This run uses the IHP SG13G2 PDK with a modified .lib file. The gates' delay, capacitance and power values were changed, so the results differ from those of the original IHP SG13G2. The other PDK files (.lef, .gds, wire RC) are unchanged.

<file path="config.mk">
export PLATFORM = ihp-sg13g2
export DESIGN_NAME = cpu_divider_flat
export DESIGN_NICKNAME = d
export VERILOG_FILES = /design/src/rtl/cpu_divider_if.sv /design/src/rtl/cpu_divider.sv /design/src/flat_wrapper.sv
export SDC_FILE = /design/constraint.sdc
export NUM_CORES = 1
export LEC_CHECK = 0
export ABC_AREA = 1
export BUFFER_PORTS_ARGS = -buffer_cell sg13g2_buf_2
export CAP_MARGIN = 0
export CORE_ASPECT_RATIO = 0.5
export CORE_UTILIZATION = 55
export CTS_CLUSTER_SIZE = 7
export DETAILED_ROUTE_END_ITERATION = 10
export LIB_FILES = /design/modified/sg13g2_stdcell_typ_1p20V_25C.lib
export PLACE_DENSITY_LB_ADDON = 0.08
export SKIP_LAST_GASP = 1
export SYNTH_ARGS = -nofsm -noshare
export SYNTH_HDL_FRONTEND = slang
export SYNTH_SLANG_ARGS = --single-unit
export TNS_END_PERCENT = 100
</file>
<file path="constraint.sdc">
create_clock -name clk -period 4.7 [get_ports clk]
set_input_delay 0 -clock clk [delete_from_list [all_inputs] [get_ports clk]]
set_output_delay 0 -clock clk [all_outputs]
set_load 0.03 [all_outputs]
</file>
<file path="src/rtl/cpu_divider_if.sv">
// Handshake and operand/result bundle between the execute stage and cpu_divider.
interface cpu_divider_if #(
    parameter int unsigned WIDTH = 32
) ();

    logic             start;
    logic             is_signed;
    logic             want_rem;
    logic             abort;
    logic [WIDTH-1:0] operand_a;
    logic [WIDTH-1:0] operand_b;
    logic             ready;
    logic             done;
    logic [WIDTH-1:0] result;

    // Requester side: the control unit issuing divide operations.
    modport master (
        output start,
        output is_signed,
        output want_rem,
        output abort,
        output operand_a,
        output operand_b,
        input  ready,
        input  done,
        input  result
    );

    // Divider side.
    modport slave (
        input  start,
        input  is_signed,
        input  want_rem,
        input  abort,
        input  operand_a,
        input  operand_b,
        output ready,
        output done,
        output result
    );

endinterface : cpu_divider_if

</file>
<file path="src/rtl/cpu_divider.sv">
// Multi-cycle radix-2 restoring divider for DIV/DIVU/REM/REMU.
// Works on operand magnitudes and fixes the signs up in a final cycle, so the
// latency is WIDTH+1 clocks regardless of operand values.
module cpu_divider #(
    parameter int unsigned WIDTH = 32
) (
    input  logic          clk,
    input  logic          rst_n,
    cpu_divider_if.slave  bus
);

    localparam int unsigned CNT_W = $clog2(WIDTH + 1);

    typedef enum logic [1:0] {
        IDLE   = 2'd0,
        ITER   = 2'd1,
        FINISH = 2'd2
    } state_e;

    state_e             state_q,     state_d;
    logic [CNT_W-1:0]   count_q,     count_d;
    logic [WIDTH-1:0]   rem_q,       rem_d;
    logic [WIDTH-1:0]   dvd_q,       dvd_d;
    logic [WIDTH-1:0]   dsr_q,       dsr_d;
    logic [WIDTH-1:0]   orig_a_q,    orig_a_d;
    logic               is_signed_q, is_signed_d;
    logic               want_rem_q,  want_rem_d;
    logic               sign_q_q,    sign_q_d;
    logic               sign_r_q,    sign_r_d;
    logic               div_zero_q,  div_zero_d;
    logic [WIDTH-1:0]   result_q,    result_d;
    logic               done_q,      done_d;

    logic [WIDTH:0]     shifted_c;
    logic               q_bit_c;
    logic               a_neg_c;
    logic               b_neg_c;
    logic [WIDTH-1:0]   quo_val_c;
    logic [WIDTH-1:0]   rem_val_c;

    // Two's complement negation modulo 2^WIDTH (MIN stays MIN).
    function automatic logic [WIDTH-1:0] negate(input logic [WIDTH-1:0] x);
        return (~x) + WIDTH'(1);
    endfunction

    assign bus.ready  = (state_q == IDLE);
    assign bus.done   = done_q;
    assign bus.result = result_q;

    // Shift the next dividend bit into the partial remainder and trial-compare with the divisor.
    always_comb begin
        shifted_c = {rem_q, dvd_q[WIDTH-1]};
        q_bit_c   = (shifted_c >= {1'b0, dsr_q});
    end

    // Operand sign detection for magnitude capture.
    always_comb begin
        a_neg_c = bus.is_signed & bus.operand_a[WIDTH-1];
        b_neg_c = bus.is_signed & bus.operand_b[WIDTH-1];
    end

    // Final value selection: sign correction, then the divide-by-zero override.
    always_comb begin
        quo_val_c = (is_signed_q && sign_q_q) ? negate(dvd_q) : dvd_q;
        rem_val_c = (is_signed_q && sign_r_q) ? negate(rem_q) : rem_q;
        if (div_zero_q) begin
            quo_val_c = '1;
            rem_val_c = orig_a_q;
        end
    end

    // Next-state and datapath updates.
    always_comb begin
        state_d     = state_q;
        count_d     = count_q;
        rem_d       = rem_q;
        dvd_d       = dvd_q;
        dsr_d       = dsr_q;
        orig_a_d    = orig_a_q;
        is_signed_d = is_signed_q;
        want_rem_d  = want_rem_q;
        sign_q_d    = sign_q_q;
        sign_r_d    = sign_r_q;
        div_zero_d  = div_zero_q;
        result_d    = result_q;
        done_d      = 1'b0;

        unique case (state_q)
            IDLE: begin
                if (bus.start && !bus.abort) begin
                    is_signed_d = bus.is_signed;
                    want_rem_d  = bus.want_rem;
                    dvd_d       = a_neg_c ? negate(bus.operand_a) : bus.operand_a;
                    dsr_d       = b_neg_c ? negate(bus.operand_b) : bus.operand_b;
                    orig_a_d    = bus.operand_a;
                    sign_q_d    = bus.operand_a[WIDTH-1] ^ bus.operand_b[WIDTH-1];
                    sign_r_d    = bus.operand_a[WIDTH-1];
                    div_zero_d  = (bus.operand_b == '0);
                    rem_d       = '0;
                    count_d     = CNT_W'(WIDTH);
                    state_d     = ITER;
                end
            end

            ITER: begin
                if (bus.abort) begin
                    state_d = IDLE;
                end else begin
                    rem_d   = q_bit_c ? WIDTH'(shifted_c - {1'b0, dsr_q})
                                      : shifted_c[WIDTH-1:0];
                    dvd_d   = {dvd_q[WIDTH-2:0], q_bit_c};
                    count_d = count_q - CNT_W'(1);
                    if (count_q == CNT_W'(1)) begin
                        state_d = FINISH;
                    end
                end
            end

            FINISH: begin
                state_d = IDLE;
                if (!bus.abort) begin
                    result_d = want_rem_q ? rem_val_c : quo_val_c;
                    done_d   = 1'b1;
                end
            end

            default: begin
                state_d = IDLE;
            end
        endcase
    end

    // State and datapath registers.
    always_ff @(posedge clk or negedge rst_n) begin
        if (!rst_n) begin
            state_q     <= IDLE;
            count_q     <= '0;
            rem_q       <= '0;
            dvd_q       <= '0;
            dsr_q       <= '0;
            orig_a_q    <= '0;
            is_signed_q <= 1'b0;
            want_rem_q  <= 1'b0;
            sign_q_q    <= 1'b0;
            sign_r_q    <= 1'b0;
            div_zero_q  <= 1'b0;
            result_q    <= '0;
            done_q      <= 1'b0;
        end else begin
            state_q     <= state_d;
            count_q     <= count_d;
            rem_q       <= rem_d;
            dvd_q       <= dvd_d;
            dsr_q       <= dsr_d;
            orig_a_q    <= orig_a_d;
            is_signed_q <= is_signed_d;
            want_rem_q  <= want_rem_d;
            sign_q_q    <= sign_q_d;
            sign_r_q    <= sign_r_d;
            div_zero_q  <= div_zero_d;
            result_q    <= result_d;
            done_q      <= done_d;
        end
    end

endmodule : cpu_divider

</file>
<file path="src/flat_wrapper.sv">
// flat-port wrapper written by rule: the top's interface ports become plain ports
module cpu_divider_flat 
#(
    parameter int unsigned WIDTH = 32
)
  (clk, rst_n, bus_start, bus_is_signed, bus_want_rem, bus_abort, bus_operand_a, bus_operand_b, bus_ready, bus_done, bus_result);
  cpu_divider_if #(.WIDTH(WIDTH)) bus_i ();
  input  logic clk;
  input  logic rst_n;
  input wire logic [$bits(bus_i.start)-1:0] bus_start;
  input wire logic [$bits(bus_i.is_signed)-1:0] bus_is_signed;
  input wire logic [$bits(bus_i.want_rem)-1:0] bus_want_rem;
  input wire logic [$bits(bus_i.abort)-1:0] bus_abort;
  input wire logic [$bits(bus_i.operand_a)-1:0] bus_operand_a;
  input wire logic [$bits(bus_i.operand_b)-1:0] bus_operand_b;
  output wire logic [$bits(bus_i.ready)-1:0] bus_ready;
  output wire logic [$bits(bus_i.done)-1:0] bus_done;
  output wire logic [$bits(bus_i.result)-1:0] bus_result;
  assign bus_i.start = bus_start;
  assign bus_i.is_signed = bus_is_signed;
  assign bus_i.want_rem = bus_want_rem;
  assign bus_i.abort = bus_abort;
  assign bus_i.operand_a = bus_operand_a;
  assign bus_i.operand_b = bus_operand_b;
  assign bus_ready = bus_i.ready;
  assign bus_done = bus_i.done;
  assign bus_result = bus_i.result;
  cpu_divider #(.WIDTH(WIDTH)) u_core (.clk(clk), .rst_n(rst_n), .bus(bus_i));
endmodule
</file>
<file path="ihp-sg13g2_excerpts/config.mk">
# From ihp-sg13g2/config.mk (excerpt)
# The design's config.mk overrides what is set with ?=.
export DONT_USE_CELLS += \
sg13g2_lgcp_1 \
sg13g2_sighold \
sg13g2_slgcp_1 \
sg13g2_dfrbp_2
export IO_PLACER_V ?= Metal2
export IO_PLACER_H ?= Metal3
export MIN_ROUTING_LAYER    ?= Metal2
export MAX_ROUTING_LAYER    ?= Metal5
</file>
<file path="ihp-sg13g2_excerpts/tech.lef">
# From ihp-sg13g2/lef/sg13g2_tech.lef (excerpt)
LAYER Metal1
  TYPE ROUTING ;
  DIRECTION HORIZONTAL ;
  PITCH 0.42 ;
  WIDTH 0.16 ;
END Metal1
LAYER Metal2
  TYPE ROUTING ;
  DIRECTION VERTICAL ;
  PITCH 0.48 ;
  WIDTH 0.20 ;
END Metal2
LAYER Metal3
  TYPE ROUTING ;
  DIRECTION HORIZONTAL ;
  PITCH 0.42 ;
  WIDTH 0.20 ;
END Metal3
LAYER Metal4
  TYPE ROUTING ;
  DIRECTION VERTICAL ;
  PITCH 0.48 ;
  WIDTH 0.20 ;
END Metal4
LAYER Metal5
  TYPE ROUTING ;
  DIRECTION HORIZONTAL ;
  PITCH 0.42 ;
  WIDTH 0.20 ;
END Metal5
# From ihp-sg13g2/lef/sg13g2_stdcell.lef (excerpt)
SITE CoreSite
  CLASS CORE ;
  SIZE 0.48 BY 3.78 ;
END CoreSite
</file>
<file path="ihp-sg13g2_excerpts/setRC.tcl">
# From ihp-sg13g2/setRC.tcl (excerpt)
# Resistance in kohm and capacitance in pF, per um of wire. Final timing uses extracted values instead.
set_layer_rc -layer Metal2 -resistance 2.53519E-03 -capacitance 1.69121E-04
set_layer_rc -layer Metal3 -resistance 1.54329E-03 -capacitance 1.82832E-04
set_layer_rc -layer Metal4 -resistance 6.31424E-04 -capacitance 1.66454E-04
set_layer_rc -layer Metal5 -resistance 6.84051E-04 -capacitance 8.57431E-05
set_wire_rc -signal -resistance 2.07259E-03 -capacitance 1.73072E-04
set_wire_rc -clock -resistance 2.48603E-03 -capacitance 1.44812E-04
</file>
<file path="ihp-sg13g2_excerpts/modified/cells.lib">
/* modified .lib: these are not the original PDK's values */
/* An excerpt, not the whole library; the values are the modified ones that the flow read. It holds,
   for a selection of cell families, the type with the most instances after synthesis (run 1). Some
   cells of the worst setup path after synthesis (run 1) are included. Some of that path's arcs have
   their delay table, with only the index points near the path's slews and loads. Where several
   tables fit an arc's edges, the slowest sets its delay; tables that set no delay on this path are
   left out. The other tables are samples, cut to their first index points. Everything else is left
   out. */
/* /design/modified/sg13g2_stdcell_typ_1p20V_25C.lib (modified) */
library (sg13g2_stdcell_typ_1p20V_25C) {
  delay_model : table_lookup;
  capacitive_load_unit (1,pf);
  leakage_power_unit : "1pW";
  time_unit : "1ns";
  voltage_unit : "1V";
  nom_voltage : 1.2;
  power_lut_template (POWER_7x7ds1) {
    variable_1 : input_transition_time;
    variable_2 : total_output_net_capacitance;
  }
  lu_table_template (TIMING_DELAY_7x7ds1) {
    variable_1 : input_net_transition;
    variable_2 : total_output_net_capacitance;
  }
  power_lut_template (passive_POWER_7x1ds1) {
    variable_1 : input_transition_time;
  }
  cell (sg13g2_a21oi_1) {
    area : 9.072;
    cell_leakage_power : 247.27;
    pin (Y) {
      direction : "output";
      function : "!((A1*A2)+B1)";
      internal_power () {
        related_pin : "B1";
        rise_power (POWER_7x7ds1) {
          index_1 ("0.0186, 0.0966, 0.174");
          index_2 ("0.001, 0.0234");
          values ( \
            "0.00374813, 0.00449596", \
            "0.00364878, 0.00408002", \
            "0.00390616, 0.00395208" \
          );
        }
      }
    }
    pin (A1) {
      direction : "input";
      capacitance : 0.00379754;
      rise_capacitance : 0.00376226;
      fall_capacitance : 0.00383282;
    }
    pin (A2) {
      direction : "input";
      capacitance : 0.00384236;
      rise_capacitance : 0.00390073;
      fall_capacitance : 0.00378398;
    }
    pin (B1) {
      direction : "input";
      capacitance : 0.00362665;
      rise_capacitance : 0.00371549;
      fall_capacitance : 0.00353782;
    }
  }
  cell (sg13g2_a22oi_1) {
    area : 10.8486;
    pin (Y) {
      direction : "output";
      function : "!((A1*A2)+(B1*B2))";
      timing () {
        related_pin : "B2";
        timing_sense : negative_unate;
        timing_type : combinational;
        when : "(A1 * !A2)";
        cell_rise (TIMING_DELAY_7x7ds1) {
          index_1 ("0.0186, 0.0966");
          index_2 ("0.001, 0.0234");
          values ( \
            "0.0449667, 0.166789", \
            "0.0705808, 0.199321" \
          );
        }
      }
    }
    pin (A1) {
      direction : "input";
      capacitance : 0.00391055;
      rise_capacitance : 0.00388152;
      fall_capacitance : 0.00393958;
    }
    pin (A2) {
      direction : "input";
      capacitance : 0.00390057;
      rise_capacitance : 0.0039653;
      fall_capacitance : 0.00383586;
    }
    pin (B1) {
      direction : "input";
      capacitance : 0.00382772;
      rise_capacitance : 0.00400056;
      fall_capacitance : 0.00365488;
    }
    pin (B2) {
      direction : "input";
      capacitance : 0.00379939;
      rise_capacitance : 0.00387928;
      fall_capacitance : 0.00371952;
    }
  }
  cell (sg13g2_and2_1) {
    area : 9.072;
    cell_leakage_power : 247.698;
    pin (X) {
      direction : "output";
      function : "(A*B)";
      timing () {
        related_pin : "A";
        timing_sense : positive_unate;
        timing_type : combinational;
        cell_rise (TIMING_DELAY_7x7ds1) {
          index_1 ("0.0186, 0.0966");
          index_2 ("0.001, 0.0234");
          values ( \
            "0.0881757, 0.179659", \
            "0.130988, 0.223766" \
          );
        }
      }
    }
    pin (A) {
      direction : "input";
      capacitance : 0.00239001;
      rise_capacitance : 0.00239171;
      fall_capacitance : 0.0023883;
    }
    pin (B) {
      direction : "input";
      capacitance : 0.00238395;
      rise_capacitance : 0.00243413;
      fall_capacitance : 0.00233378;
    }
  }
  cell (sg13g2_buf_1) {
    area : 7.2576;
    cell_leakage_power : 220.634;
    pin (X) {
      direction : "output";
      function : "A";
      timing () {
        related_pin : "A";
        timing_sense : positive_unate;
        timing_type : combinational;
        cell_rise (TIMING_DELAY_7x7ds1) {
          index_1 ("0.0186, 0.0966, 0.174");
          index_2 ("0.001, 0.0234");
          values ( \
            "0.0621261, 0.144144", \
            "0.103718, 0.186535", \
            "0.129735, 0.213474" \
          );
        }
      }
    }
    pin (A) {
      direction : "input";
      capacitance : 0.00208232;
      rise_capacitance : 0.00210931;
      fall_capacitance : 0.00205533;
    }
  }
  cell (sg13g2_dfrbpq_1) {
    area : 48.9888;
    cell_leakage_power : 1128.24;
    pin (Q) {
      direction : "output";
      function : "IQ";
      timing () {
        related_pin : "CLK";
        timing_sense : non_unate;
        timing_type : rising_edge;
        cell_fall (TIMING_DELAY_7x7ds1) {
          index_1 ("0.0186, 0.0966");
          index_2 ("0.001, 0.0234");
          values ( \
            "0.220628, 0.299039", \
            "0.274408, 0.353" \
          );
        }
      }
    }
    pin (CLK) {
      direction : "input";
      capacitance : 0.00279738;
      rise_capacitance : 0.00299904;
      fall_capacitance : 0.0025621;
      internal_power () {
        rise_power (passive_POWER_7x1ds1) {
          index_1 ("0.0186, 0.0966");
          values ( \
            "0.0150236, 0.0144983" \
          );
        }
      }
    }
    pin (D) {
      direction : "input";
      capacitance : 0.00143382;
      rise_capacitance : 0.00142363;
      fall_capacitance : 0.00144402;
    }
    pin (RESET_B) {
      direction : "input";
      capacitance : 0.00513753;
      rise_capacitance : 0.00514756;
      fall_capacitance : 0.00512916;
    }
    ff (IQ,IQN) {
      clear : "RESET_B'";
      clocked_on : "CLK";
      next_state : "D";
    }
  }
  cell (sg13g2_inv_1) {
    area : 5.4432;
    cell_leakage_power : 79.384;
    pin (Y) {
      direction : "output";
      function : "!(A)";
      timing () {
        related_pin : "A";
        timing_sense : negative_unate;
        timing_type : combinational;
        cell_rise (TIMING_DELAY_7x7ds1) {
          index_1 ("0.0186, 0.0966");
          index_2 ("0.001, 0.0234, 0.039");
          values ( \
            "0.0230325, 0.0950845, 0.143513", \
            "0.0446134, 0.142664, 0.193023" \
          );
        }
      }
    }
    pin (A) {
      direction : "input";
      capacitance : 0.00329757;
      rise_capacitance : 0.00335708;
      fall_capacitance : 0.00323807;
    }
  }
  cell (sg13g2_mux2_1) {
    area : 18.144;
    cell_leakage_power : 487.751;
    pin (X) {
      direction : "output";
      function : "(!S*A0)+(S*A1)";
      timing () {
        related_pin : "A0";
        timing_sense : positive_unate;
        timing_type : combinational;
        cell_rise (TIMING_DELAY_7x7ds1) {
          index_1 ("0.0186, 0.0966, 0.174");
          index_2 ("0.001, 0.0234, 0.039");
          values ( \
            "0.10809, 0.204709, 0.265441", \
            "0.156678, 0.253753, 0.314617", \
            "0.189742, 0.288039, 0.349098" \
          );
        }
      }
    }
    pin (A0) {
      direction : "input";
      capacitance : 0.00294738;
      rise_capacitance : 0.00299239;
      fall_capacitance : 0.00290236;
    }
    pin (A1) {
      direction : "input";
      capacitance : 0.00305769;
      rise_capacitance : 0.00310251;
      fall_capacitance : 0.00301286;
    }
    pin (S) {
      direction : "input";
      capacitance : 0.00535333;
      rise_capacitance : 0.00540239;
      fall_capacitance : 0.00530427;
    }
  }
  cell (sg13g2_nand2_1) {
    area : 7.2576;
    cell_leakage_power : 121.868;
    pin (Y) {
      direction : "output";
      function : "!(A*B)";
    }
    pin (A) {
      direction : "input";
      capacitance : 0.00294365;
      rise_capacitance : 0.00298619;
      fall_capacitance : 0.0029011;
    }
    pin (B) {
      direction : "input";
      capacitance : 0.00303768;
      rise_capacitance : 0.00315795;
      fall_capacitance : 0.0029174;
    }
  }
  cell (sg13g2_nand3_1) {
    area : 9.072;
    pin (Y) {
      direction : "output";
      function : "!(A*B*C)";
      timing () {
        related_pin : "A";
        timing_sense : negative_unate;
        timing_type : combinational;
        cell_fall (TIMING_DELAY_7x7ds1) {
          index_1 ("0.0186, 0.0966, 0.174");
          index_2 ("0.001, 0.0234");
          values ( \
            "0.0707267, 0.290191", \
            "0.111767, 0.3495", \
            "0.137869, 0.40625" \
          );
        }
      }
    }
    pin (A) {
      direction : "input";
      capacitance : 0.00293737;
      rise_capacitance : 0.00297405;
      fall_capacitance : 0.00290068;
    }
    pin (B) {
      direction : "input";
      capacitance : 0.00306968;
      rise_capacitance : 0.00317721;
      fall_capacitance : 0.00296215;
    }
    pin (C) {
      direction : "input";
      capacitance : 0.00303875;
      rise_capacitance : 0.00316226;
      fall_capacitance : 0.00291525;
    }
  }
  cell (sg13g2_nor2_1) {
    area : 7.2576;
    cell_leakage_power : 123.556;
    pin (Y) {
      direction : "output";
      function : "!(A+B)";
    }
    pin (A) {
      direction : "input";
      capacitance : 0.00334475;
      rise_capacitance : 0.0033134;
      fall_capacitance : 0.0033761;
    }
    pin (B) {
      direction : "input";
      capacitance : 0.00321097;
      rise_capacitance : 0.00329205;
      fall_capacitance : 0.00312987;
    }
  }
  cell (sg13g2_nor2_2) {
    area : 10.8864;
    pin (Y) {
      direction : "output";
      function : "!(A+B)";
      timing () {
        related_pin : "B";
        timing_sense : negative_unate;
        timing_type : combinational;
        cell_rise (TIMING_DELAY_7x7ds1) {
          index_1 ("0.0186, 0.0966, 0.174");
          index_2 ("0.001, 0.0234, 0.039");
          values ( \
            "0.0518717, 0.16586, 0.242108", \
            "0.0861468, 0.222514, 0.300475", \
            "0.103784, 0.269894, 0.35475" \
          );
        }
      }
    }
    pin (A) {
      direction : "input";
      capacitance : 0.00638365;
      rise_capacitance : 0.00633336;
      fall_capacitance : 0.00643394;
    }
    pin (B) {
      direction : "input";
      capacitance : 0.00616475;
      rise_capacitance : 0.00632623;
      fall_capacitance : 0.00600326;
    }
  }
  cell (sg13g2_o21ai_1) {
    area : 9.072;
    cell_leakage_power : 168.431;
    pin (Y) {
      direction : "output";
      function : "!((A1+A2)*B1)";
      timing () {
        related_pin : "A2";
        timing_sense : negative_unate;
        timing_type : combinational;
        cell_rise (TIMING_DELAY_7x7ds1) {
          index_1 ("0.0186, 0.0966");
          index_2 ("0.001, 0.0234");
          values ( \
            "0.0532203, 0.196891", \
            "0.0799866, 0.229313" \
          );
        }
      }
      internal_power () {
        related_pin : "B1";
        rise_power (POWER_7x7ds1) {
          index_1 ("0.0186, 0.0966");
          index_2 ("0.001, 0.0234");
          values ( \
            "0.00246838, 0.00321691", \
            "0.00224484, 0.0028729" \
          );
        }
      }
    }
    pin (A1) {
      direction : "input";
      capacitance : 0.00320297;
      rise_capacitance : 0.00329097;
      fall_capacitance : 0.00311497;
    }
    pin (A2) {
      direction : "input";
      capacitance : 0.00317357;
      rise_capacitance : 0.00335116;
      fall_capacitance : 0.00299598;
    }
    pin (B1) {
      direction : "input";
      capacitance : 0.00304915;
      rise_capacitance : 0.00313464;
      fall_capacitance : 0.00296366;
    }
  }
  cell (sg13g2_or4_1) {
    area : 14.5152;
    cell_leakage_power : 256.906;
    pin (X) {
      direction : "output";
      function : "(A+B+C+D)";
      timing () {
        related_pin : "A";
        timing_sense : positive_unate;
        timing_type : combinational;
        cell_rise (TIMING_DELAY_7x7ds1) {
          index_1 ("0.0186, 0.0966");
          index_2 ("0.001, 0.0234, 0.039");
          values ( \
            "0.0655235, 0.133075, 0.175935", \
            "0.107311, 0.174714, 0.217588" \
          );
        }
      }
    }
    pin (A) {
      direction : "input";
      capacitance : 0.00326069;
      rise_capacitance : 0.00327729;
      fall_capacitance : 0.0032441;
    }
    pin (B) {
      direction : "input";
      capacitance : 0.00314641;
      rise_capacitance : 0.00319064;
      fall_capacitance : 0.0031022;
    }
    pin (C) {
      direction : "input";
      capacitance : 0.00310513;
      rise_capacitance : 0.00316937;
      fall_capacitance : 0.00304091;
    }
    pin (D) {
      direction : "input";
      capacitance : 0.00300169;
      rise_capacitance : 0.00313308;
      fall_capacitance : 0.00287029;
    }
  }
  cell (sg13g2_xnor2_1) {
    area : 14.5152;
    cell_leakage_power : 368.11;
    pin (Y) {
      direction : "output";
      function : "!(A^B)";
      timing () {
        related_pin : "A";
        timing_sense : non_unate;
        timing_type : combinational;
        cell_rise (TIMING_DELAY_7x7ds1) {
          index_1 ("0.0186, 0.0966");
          index_2 ("0.001, 0.0234, 0.039");
          values ( \
            "0.0516763, 0.177094, 0.26253", \
            "0.0778409, 0.207654, 0.293435" \
          );
        }
      }
    }
    pin (A) {
      direction : "input";
      capacitance : 0.00685858;
      rise_capacitance : 0.00689908;
      fall_capacitance : 0.00681809;
    }
    pin (B) {
      direction : "input";
      capacitance : 0.00620774;
      rise_capacitance : 0.00623372;
      fall_capacitance : 0.00618175;
    }
  }
}
</file>
(results with the modified .lib)
# --- Word level (Yosys, flattened, before mapping) ---
# Cells that the tools add are included.
totals:
  register_bits: 174
  in_bits: 70
  output_inout_bits: 34
  elab_cells: 68
classes:
  n_addsub: 6
  magnitude_cmp: 1
  n_eq_ne: 6
  mux: 23
  bitwise: 8
  reduce_logical: 11
op_table:
  columns: ["op", "n"]
  rows:
  - ["32-bit 2-to-1 mux", 12]
  - ["32-bit by 1-bit adder with 32-bit output (second input constant)", 4]
  - ["32-bit inverter", 4]
  - ["32-bit one-hot mux with 2 select lines", 2]
  - ["33-bit by 32-bit greater-or-equal comparator with 1-bit output", 1]
  - ["32-bit logical NOT", 1]
  - ["32-bit subtractor", 1]
  - ["6-bit 2-to-1 mux", 2]
  - ["6-bit one-hot mux with 2 select lines", 1]
  - ["6-bit by 1-bit == test with 1-bit output (second input constant)", 1]
  - ["2-bit 2-to-1 mux", 3]
  - ["2-bit AND reduction", 3]
  - ["6-bit by 1-bit subtractor with 6-bit output (second input constant)", 1]
  - ["2-bit one-hot mux with 2 select lines", 1]
  - ["1-bit logical AND", 3]
  - ["3-bit by 2-bit inequality test with 1-bit output (second input constant)", 1]
  - ["3-bit AND reduction", 1]
  - ["1-bit AND", 2]
  - ["2-bit by 1-bit == test with 1-bit output (second input constant)", 1]
  - ["2-bit == test (second input constant)", 1]
  - ["2-bit logical NOT", 1]
  - ["1-bit 2-to-1 mux", 2]
  - ["2-bit by 1-bit inequality test with 1-bit output (second input constant)", 1]
  - ["2-bit inequality test (second input constant)", 1]
  - ["4 further kinds", 4]

# --- Longest topological paths before layout ---
# Gate-level depths: netlist (run 1).
depth:
  ltp_word: 5
  mapped_depth: 33
  mapped_depth_nobuf: 33

# --- Worst setup path after synthesis (run 1) ---
# OpenSTA, ideal clock, no wires.
synth_timing:
  kind: "register -> register"
  from: "register u_core.dvd_q[1]"
  to: "register u_core.result_q[31], in the netlist u_core.bus.result[31]"
  setup_time_ns: 0.181
  t_arrival_ns: 3.651
  t_required_ns: 4.519
  setup_slack_ns: 0.868
  stages_incl_launch_ff: 34
  n_path_buf: 0
  synth_period_minus_slack_ns: 3.832
  cell_sequence: "dfrbpq_1 > inv_1 > nand3_1 > inv_2 > nand3_1 > inv_2 > nand2_2 > nor2_2 > nand2_2 > inv_2 > nand2_2 > nor2_2 > nand2_2 > inv_2 > nand2_2 > nor2_2 > nand2_2 > inv_2 > nand2_2 > nor2_2 > nand2_2 > inv_2 > nand3_1 > nor2_2 > nand3_1 > inv_2 > nand2_2 > o21ai_1 > nand2_2 > o21ai_1 > a21oi_1 > o21ai_1 > a21oi_1 > a22oi_1"
synth_between:
  elab_chain_cells: 5
synth_rtl:
  columns: ["item", "line", "source"]
  rows:
  - ["from (decl)", "cpu_divider.sv:23", "logic [WIDTH-1:0] dvd_q, dvd_d;"]
  - ["from (signal assigned)", "cpu_divider.sv:153", "dvd_q <= dvd_d;"]
  - ["32-bit inverter", "cpu_divider.sv:43", "return (~x) + WIDTH'(1);"]
  - ["32-bit by 1-bit adder with 32-bit output", "cpu_divider.sv:43", null]
  - ["32-bit 2-to-1 mux", "cpu_divider.sv:64", "quo_val_c = (is_signed_q && sign_q_q) ? negate(dvd_q) : dvd_q;"]
  - ["32-bit 2-to-1 mux", "cpu_divider.sv:66", "if (div_zero_q) begin"]
  - ["32-bit 2-to-1 mux", "cpu_divider.sv:122", "result_d = want_rem_q ? rem_val_c : quo_val_c;"]
  - ["to (signal assigned)", "cpu_divider.sv:161", "result_q <= result_d;"]
  - ["to (decl)", "cpu_divider.sv:31", "logic [WIDTH-1:0] result_q, result_d;"]
# No other way between the ends.
# A chain may end at the register's enable or synchronous reset.

# --- Worst setup path in the final report (run 1) ---
layout_timing:
  from: "input bus_operand_a[1]"
  to: "register u_core.dvd_q[3]"
layout_between:
  elab_chain_cells: 5
layout_rtl:
  columns: ["item", "line", "source"]
  rows:
  - ["from (decl)", "flat_wrapper.sv:14", "input wire logic [$bits(bus_i.operand_a)-1:0] bus_operand_a;"]
  - ["32-bit inverter", "cpu_divider.sv:43", null]
  - ["32-bit by 1-bit adder with 32-bit output", "cpu_divider.sv:43", null]
  - ["32-bit 2-to-1 mux", "cpu_divider.sv:93", "dvd_d = a_neg_c ? negate(bus.operand_a) : bus.operand_a;"]
  - ["32-bit 2-to-1 mux", "cpu_divider.sv:90", "if (bus.start && !bus.abort) begin"]
  - ["32-bit one-hot mux with 2 select lines", "cpu_divider.sv:88", "unique case (state_q)"]
# No other way between the ends. The select of a mux whose other input is x is not followed.

# --- Cells and area after synthesis (run 1), for the excerpt's cell types ---
synth_cell_usage:
  columns: ["lib_cell", "n", "total_area_um2"]
  rows:
  - ["inv_1", 243, 1322.7]
  - ["o21ai_1", 236, 2141.0]
  - ["a21oi_1", 234, 2122.8]
  - ["nand2_1", 185, 1342.7]
  - ["dfrbpq_1", 173, 8475.1]
  - ["nor2_1", 148, 1074.1]
  - ["xnor2_1", 108, 1567.6]
  - ["buf_1", 92, 667.7]
  - ["nand3_1", 55, 499.0]
  - ["a22oi_1", 27, 292.9]
  - ["and2_1", 12, 108.9]
  - ["nor2_2", 8, 87.1]
  - ["or4_1", 5, 72.6]
  - ["mux2_1", 2, 36.3]
  - ["types not in the excerpt (16)", 130, 1395.3]
  - ["total", 1658, 21205.7]

# --- Worst setup path after synthesis (run 1), arc by arc ---
# OpenSTA, ideal clock, no wires.
synth_launch:
  kind: "register -> register"
  launch_clk_at_ns: 0.0000
synth_path_arcs:
  columns: ["lib_cell", "arc", "edges", "input_transition_ns", "fanout", "output_load_pF", "cell_delay_ns", "out_arrival_ns"]
  rows:
  - ["dfrbpq_1", "CLK -> Q", "rise -> fall", 0.0000, 5, 0.0159, 0.2601, 0.2601]
  - ["inv_1", "A -> Y", "fall -> rise", 0.0820, 2, 0.0067, 0.0644, 0.3245]
  - ["nand3_1", "A -> Y", "rise -> fall", 0.0530, 2, 0.0094, 0.1742, 0.4987]
  - ["inv_2", "A -> Y", "fall -> rise", 0.1686, 2, 0.0063, 0.0608, 0.5594]
  - ["nand3_1", "A -> Y", "rise -> fall", 0.0505, 1, 0.0064, 0.1423, 0.7017]
  - ["inv_2", "A -> Y", "fall -> rise", 0.1310, 2, 0.0091, 0.0622, 0.7639]
  - ["nand2_2", "A -> Y", "rise -> fall", 0.0506, 2, 0.0089, 0.0888, 0.8528]
  - ["nor2_2", "B -> Y", "fall -> rise", 0.0712, 2, 0.0091, 0.1216, 0.9744]
  - ["nand2_2", "A -> Y", "rise -> fall", 0.1065, 1, 0.0064, 0.1044, 1.0788]
  - ["inv_2", "A -> Y", "fall -> rise", 0.0758, 2, 0.0091, 0.0500, 1.1288]
  - ["nand2_2", "A -> Y", "rise -> fall", 0.0406, 2, 0.0089, 0.0838, 1.2126]
  - ["nor2_2", "B -> Y", "fall -> rise", 0.0708, 2, 0.0091, 0.1214, 1.3340]
  - ["[10 not listed]", null, null, null, null, null, null, null]
  - ["nand3_1", "A -> Y", "rise -> fall", 0.0374, 2, 0.0089, 0.1596, 2.3777]
  - ["nor2_2", "B -> Y", "fall -> rise", 0.1644, 3, 0.0100, 0.1670, 2.5448]
  - ["nand3_1", "A -> Y", "rise -> fall", 0.1387, 3, 0.0123, 0.2544, 2.7991]
  - ["inv_2", "A -> Y", "fall -> rise", 0.2232, 2, 0.0096, 0.0772, 2.8764]
  - ["nand2_2", "A -> Y", "rise -> fall", 0.0660, 3, 0.0089, 0.0966, 2.9729]
  - ["o21ai_1", "A2 -> Y", "fall -> rise", 0.0754, 4, 0.0181, 0.1858, 3.1587]
  - ["nand2_2", "A -> Y", "rise -> fall", 0.1946, 2, 0.0060, 0.1270, 3.2857]
  - ["o21ai_1", "A2 -> Y", "fall -> rise", 0.0945, 2, 0.0071, 0.1200, 3.4057]
  - ["a21oi_1", "A1 -> Y", "rise -> fall", 0.1042, 1, 0.0030, 0.0736, 3.4793]
  - ["o21ai_1", "B1 -> Y", "fall -> rise", 0.0569, 1, 0.0038, 0.0443, 3.5236]
  - ["a21oi_1", "A1 -> Y", "rise -> fall", 0.0734, 1, 0.0037, 0.0668, 3.5904]
  - ["a22oi_1", "B2 -> Y", "fall -> rise", 0.0598, 1, 0.0014, 0.0609, 3.6512]
synth_capture:
  t_arrival_ns: 3.6512
  t_required_ns: 4.5190
  setup_slack_ns: 0.8677

(results with the modified .lib)
==> qor.csv, run 1 <==
metric;value;unit
status;complete, but fails checks;
failing checks;fanout limit;
reg2reg start;u_core.dvd_q[2]$_DFFE_PN0P_;
Routed Antenna Nets;0;
count leader, synth;inv_1;
nets;2073;
DRC Markers;0;
GRT overflow;0;
Root Driver;buf_8;
CTS H-tree depth;5;
CTS Buffer Depth;3;
top_reg_cell synth;dfrbpq_1;
synth cell count leaders;inv_1, o21ai_1, a21oi_1, nand2_1, dfrbpq_1;
tap cells;0;
GRT Util Overall;0.116;
Max Cap Violations;0;
GPL Wtd Cong;0.490;
Post-Route WL;49.3;mm
worst slew pin tran;735;ps
CTS tree;built;
Hold Startpoint;bus_start;
flop-to-flop setup slack;250;ps
Placed Area;22400;sq um
Max Slew Vio Count;0;
vias per cell;5.97;
Worst Hold Class;in -> reg;
count of cell types in the netlist;30;
DP HPWL;37.1;mm
Syn. warnings;1;
fmax;213;MHz
vias;12000;
power per cell area;333;nW/um^2
Worst Hold Path EP;u_core.dsr_q[0]$_DFFE_PN0P_;
period utilization;0.998;
site row count;36;
area of the mapped netlist;21200;sq um
ANT cells;0;
depth of the most critical reg-to-reg path;34;
Starting Density;0.563;
final hold violations;0;
delay-heaviest family, CP;buffers and inverters;
CP max FO;3;
core area;37700;sq um
Clk pin slew, worst setup/hold paths;40;ps
area leader, netlist;dfrbpq_1;
I/O pin count;104;
CTS Buf Count;49;
vias in the first global route;11700;
Skew-Pair Late Insertion Delay;480;ps
die area;54400;sq um
relative slew slack;0.707;
final setup violation count;0;
Avg Inst Size Synth;12.8;sq um
leakage;1430;nW
Die X;313;um
Largest stage delay, worst path;430;ps
max-fanout violation count;1;
critical path arrival;5000;ps
Synth area leaders;dfrbpq_1, o21ai_1, a21oi_1, xnor2_1, nand2_1;
Sw Share;0.254;
antenna violations before repair;0;
I/O Buffers;103;
Yosys top cell area share;0.400;
largest net degree at the start of global routing;17;
VDD IR max;11.3;mV
RSZ-0062 raised after global routing;yes;
Sink Count;173;
crit-path most repeated cell;buf_1;
chip height;174;um
Worst Clk Skew;9.56;ps
Critical Setup Path Class;in -> reg;
wire length per cell;24.5;um
P_int;6.41;mW
flops & latches, synth;173;
design area;25800;sq um
Finished Core Util;0.685;
Psw;2.18;mW
Pre-Repair DR Iteration Count;5;
post-layout min period;4690;ps
Mapped Cells;1658;
Worst Path Required;5000;ps
first-pass GRT wire length;75.9;mm
hold path depth;4;
Flop pwr share;0.446;
hold_ws;116;ps
critical path depth in cells;48;
combinational share of power;0.302;
Slowest cell on crit path;dlygate4sd3_1;
Seq/Total Area, Yosys;0.400;
Synth-to-Final Area Change;21.7;%
Startpoint Class;input port;
Critical Path End Type;register;
initial DRC count;699;
fraction of layout cells with a size suffix above 1;0.105;
R2R Path End;u_core.bus.result[31]$_DFFE_PN0P_;
Clock Power Share;0.252;
syn_nets;1728;
CP bufs+invs;43;
-- metal layers --
layer / global-route usage / wire [um] / vias up
Metal1: - / - / 6167
Metal2: 0.264 / 24200 / 5548
Metal3: 0.203 / 23600 / 309
Metal4: 0.0000785 / 1580 / 6
Metal5: 0 / 31 / -
-- cell type report --
type	count	area, sq um
Fill cell	1898	11900
Multi-Input combinational cell	1122	10500
Sequential cell	173	8480
Timing Repair Buffer	395	3770
Clock buffer	49	1500
Inverter	262	1480
Clock inverter	13	70.8
-- per-stage QoR --
stage	setup slack, ps	instances	TNS [ps]	total power, mW
after global routing	-327	2014	-1210	8.95
after CTS	136	1936	0	8.51
after floorplan	868	1658	0	5.67
after detailed placement	262	1797	0	6.29
final	9.21	2014	0	8.59
after global placement	328	1797	0	6.23
-- flip-flops by register name, indices dropped and copies added (netlist names), 2 cells and up --
signal and flops:
u_core.dsr_q 32, u_core.count_q 6, u_core.orig_a_q 31, u_core.dvd_q 32, u_core.state_q 2, u_core.bus.result 32
u_core.rem_q 32
-- how the worst max path moves through the flow --
stage | start | to | slack [ps]
6_report | bus_operand_a[1] | u_core.dvd_q[3]$_DFFE_PN0P_ | 9
5_1_grt | bus_operand_a[1] | u_core.dvd_q[3]$_DFFE_PN0P_ | -330
4_1_cts | bus_operand_b[0] | u_core.dsr_q[29]$_DFFE_PN0P_ | 140
3_5_place_dp | bus_operand_a[0] | u_core.dvd_q[29]$_DFFE_PN0P_ | 260
3_3_place_gp | u_core.dvd_q[1]$_DFFE_PN0P_ | u_core.bus.result[30]$_DFFE_PN0P_ | 330
2_1_floorplan | u_core.dvd_q[1]$_DFFE_PN0P_ | u_core.bus.result[31]$_DFFE_PN0P_ | 870
-- worst reg2reg max path: cells and delay by family, from the launching register on --
kind	cells	stage delay [ps]
buffers and inverters	9	630
flip-flops	1	280
AND/OR/NAND/NOR	19	2690
AO/OA/AOI/OAI	6	660
-- kinds of logic (layout without fill, tap and decap cells) --
group                  count (synthesis)  in the layout  share of synthesized area
buffers and inverters                363            719                      0.106
AND/OR/NAND/NOR                      486            486                      0.184
AO/OA/AOI/OAI                        509            509                      0.222
flip-flops                           173            173                      0.400
multiplexers                           2              2                    0.00171
XOR/XNOR                             125            125                     0.0856
-- power groups by stage --
stage / Clock, mW / Combinational (mW) / Sequential [mW]
after floorplan: 0 / 1.93 / 3.74
after global placement: 0 / 2.39 / 3.84
after detailed placement: 0 / 2.44 / 3.85
after CTS: 2.17 / 2.52 / 3.82
after global routing: 2.25 / 2.83 / 3.87
final: 2.17 / 2.60 / 3.83
-- timing repair --
| item | in CTS | in global routing |
|---|---|---|
| hold buffers | 77 | 0 |
| resized for setup | 0 | 14 |
| setup buffers | 0 | 78 |
| hold endpoints to repair | 103 | 0 |
| setup endpoints to repair | 0 | 48 |
-- cell usage in the layout (no fill, tap or decap), drive strengths merged, types with 3 or more instances in the layout --
master       instances
nand4                3
dfrbpq             173
nor3                 5
nor2b               15
nor2               156
a22oi               27
inv                275
a21o                 9
xor2                17
a21oi              234
and2                12
nand3               55
xnor2              108
or3                  5
buf                367
nand2              201
a221oi               3
or4                  5
dlygate4sd3         77
nand2b              24
o21ai              236
No activity file was read; power rests on OpenSTA's default activity.
==> run 2: changes to the inputs <==
CELL_PAD_IN_SITES_DETAIL_PLACEMENT = 0   (was not set)
CELL_PAD_IN_SITES_GLOBAL_PLACEMENT = 1   (was not set)
CORE_UTILIZATION = 47   (was 55)
SETUP_SLACK_MARGIN = 0.1   (was not set)
(results with the modified .lib)
==> qor.csv, run 2 (synthesized netlist as in run 1, its figures left out) <==
metric;value;unit
status;complete, but fails checks;
failing checks;fanout limit;
initial DRC count;629;
VDD IR max;8.97;mV
relative slew slack;0.649;
die area;62100;sq um
Max Cap Violations;0;
PnR worst setup slack;75.9;ps
DP HPWL;38.6;mm
GPL Wtd Cong;0.488;
crit-path most repeated cell;buf_1;
area of the multi-input gates;10500;sq um
Worst Hold Class;in -> reg;
GRT overflow;0;
Worst Path Required;4880;ps
ANT cells;0;
RSZ-0062 raised after global routing;yes;
Place WS;306;ps
most common cell after layout, fill and taps aside;inv_1;
Root Driver;buf_16;
power per cell area;357;nW/um^2
Max Slew Vio Count;0;
vias per cell;5.82;
CTS Buffer Depth;3;
CP max FO;4;
final hold violations;0;
max-fanout violation count;1;
most crowded layer after global routing;Metal2;
I/O Buffers;103;
final non-filler cell total;2038;
DRC Markers;0;
dpl cells;1801;
hold path depth;4;
first-pass GRT wire length;76.5;mm
Sink Count;173;
Startpoint Class;register;
hold_ws;82.0;ps
grt Metal2 use;0.224;
fmax;216;MHz
final setup violation count;0;
Clk pin slew, worst setup/hold paths;30;ps
Synth-to-Final Area Change;26.1;%
core area;44200;sq um
Post-Route WL;51.1;mm
wire length per cell;25.1;um
Largest stage delay, worst path;270;ps
register area;8480;sq um
site row count;39;
fraction of layout cells with a size suffix above 1;0.105;
depth of the most critical reg-to-reg path;41;
Worst Clk Skew;7.13;ps
leakage;1950;nW
Routed Antenna Nets;0;
Filler Cells Inserted;2386;
Tot Pwr;9.56;mW
antenna violations before repair;0;
Pre-Repair DR Iteration Count;5;
I/O pin count;104;
worst slew pin tran;880;ps
Slowest cell on crit path;dfrbpq_2;
CTS Buf Count;49;
vias in the first global route;11800;
CTS tree;built;
Starting Density;0.480;
Critical Setup Path Class;reg -> reg;
nets;2097;
Die X;335;um
commonest non-fill, non-tap cells in the layout;inv_1, o21ai_1, a21oi_1;
period utilization;0.984;
largest net degree at the start of global routing;17;
global-route track usage on Metal3;0.195;
CTS H-tree depth;5;
tap cells;0;
vias;11900;
Critical Path End Type;register;
Metal4 Track Usage GR;0.000771;
critical path arrival;4810;ps
GRT Util Overall;0.104;
chip height;185;um
post-layout min period;4620;ps
Skew-Pair Late Insertion Delay;370;ps
[run 2: cell count changes in the layout (fill, tap and decap cells not counted), moves of 2 or more]
| cell | before | now |
|---|---|---|
| dlygate4sd3_1 | 77 | 73 |
| nor2_1 | 146 | 148 |
| buf_2 | 107 | 105 |
| nor2_2 | 10 | 8 |
| dlygate4sd2_1 | 0 | 3 |
| buf_8 | 33 | 3 |
| buf_16 | 16 | 49 |
| buf_1 | 209 | 232 |
[run 2: per-layer routing]
metal	wire length, um	vias to the layer above	part of all wire
Metal1	-	6228	-
Metal3	25400	258	0.50
Metal2	24200	5373	0.47
Metal4	1490	6	0.029
Metal5	40	-	0.00078
[run 2: worst max-delay path, delay by kind of cell, from the launching register on]
kind,cells,cell delay [ps]
AOI/OAI and AO/OA,2,170
xor gates and xnor gates,1,120
and+or+nand+nor,4,580
DFF,1,270
buffers and inverters,34,3290
[run 2: metrics by stage]
stage	util	TNS [ps]	cell area, sq um
2_1_floorplan	-	0	21200
3_3_place_gp	0.507	0	22400
4_1_cts	0.586	0	25900
5_1_grt	0.605	-744	26700
3_5_place_dp	0.507	0	22400
6_report	0.605	0	26700
[run 2: path summary, 6_finish.rpt]
| kind | slack [ps] | start | end |
|---|---|---|---|
| max in group asynchronous | 2700 | rst_n | u_core.orig_a_q[21]$_DFFE_PN0P_ |
| min in group asynchronous | 460 | rst_n | u_core.dsr_q[28]$_DFFE_PN0P_ |
| min reg2reg | 390 | u_core.bus.result[12]$_DFFE_PN0P_ | u_core.bus.result[12]$_DFFE_PN0P_ |
| max | 80 | u_core.dvd_q[0]$_DFFE_PN0P_ | u_core.bus.result[5]$_DFFE_PN0P_ |
| min | 80 | bus_abort | u_core.state_q[1]$_DFFE_PN0P_ |
| max reg2reg | 80 | u_core.dvd_q[0]$_DFFE_PN0P_ | u_core.bus.result[5]$_DFFE_PN0P_ |
[run 2: timing repair]
item / CTS / global route
hold buffers: 76 / 0
resized for setup: 0 / 22
setup buffers: 0 / 99
setup endpoints to repair: 0 / 51
endpoints found under the hold margin: 98 / 0
[run 2: power by group]
part | total, mW | switching (mW) | internal, mW
clock network | 3.05 | 0.579 | 2.47
registers | 3.84 | 0.304 | 3.54
logic | 2.67 | 1.40 | 1.27
total | 9.56 | 2.28 | 7.28
[run 2: final cells by class]
cell class              instances  area share
inverters                     262      0.0554
multi-input cells            1122       0.393
clock buffers                  49      0.0831
flip-flops and latches        173       0.317
clock inverters                13     0.00265
repair buffers                419       0.149
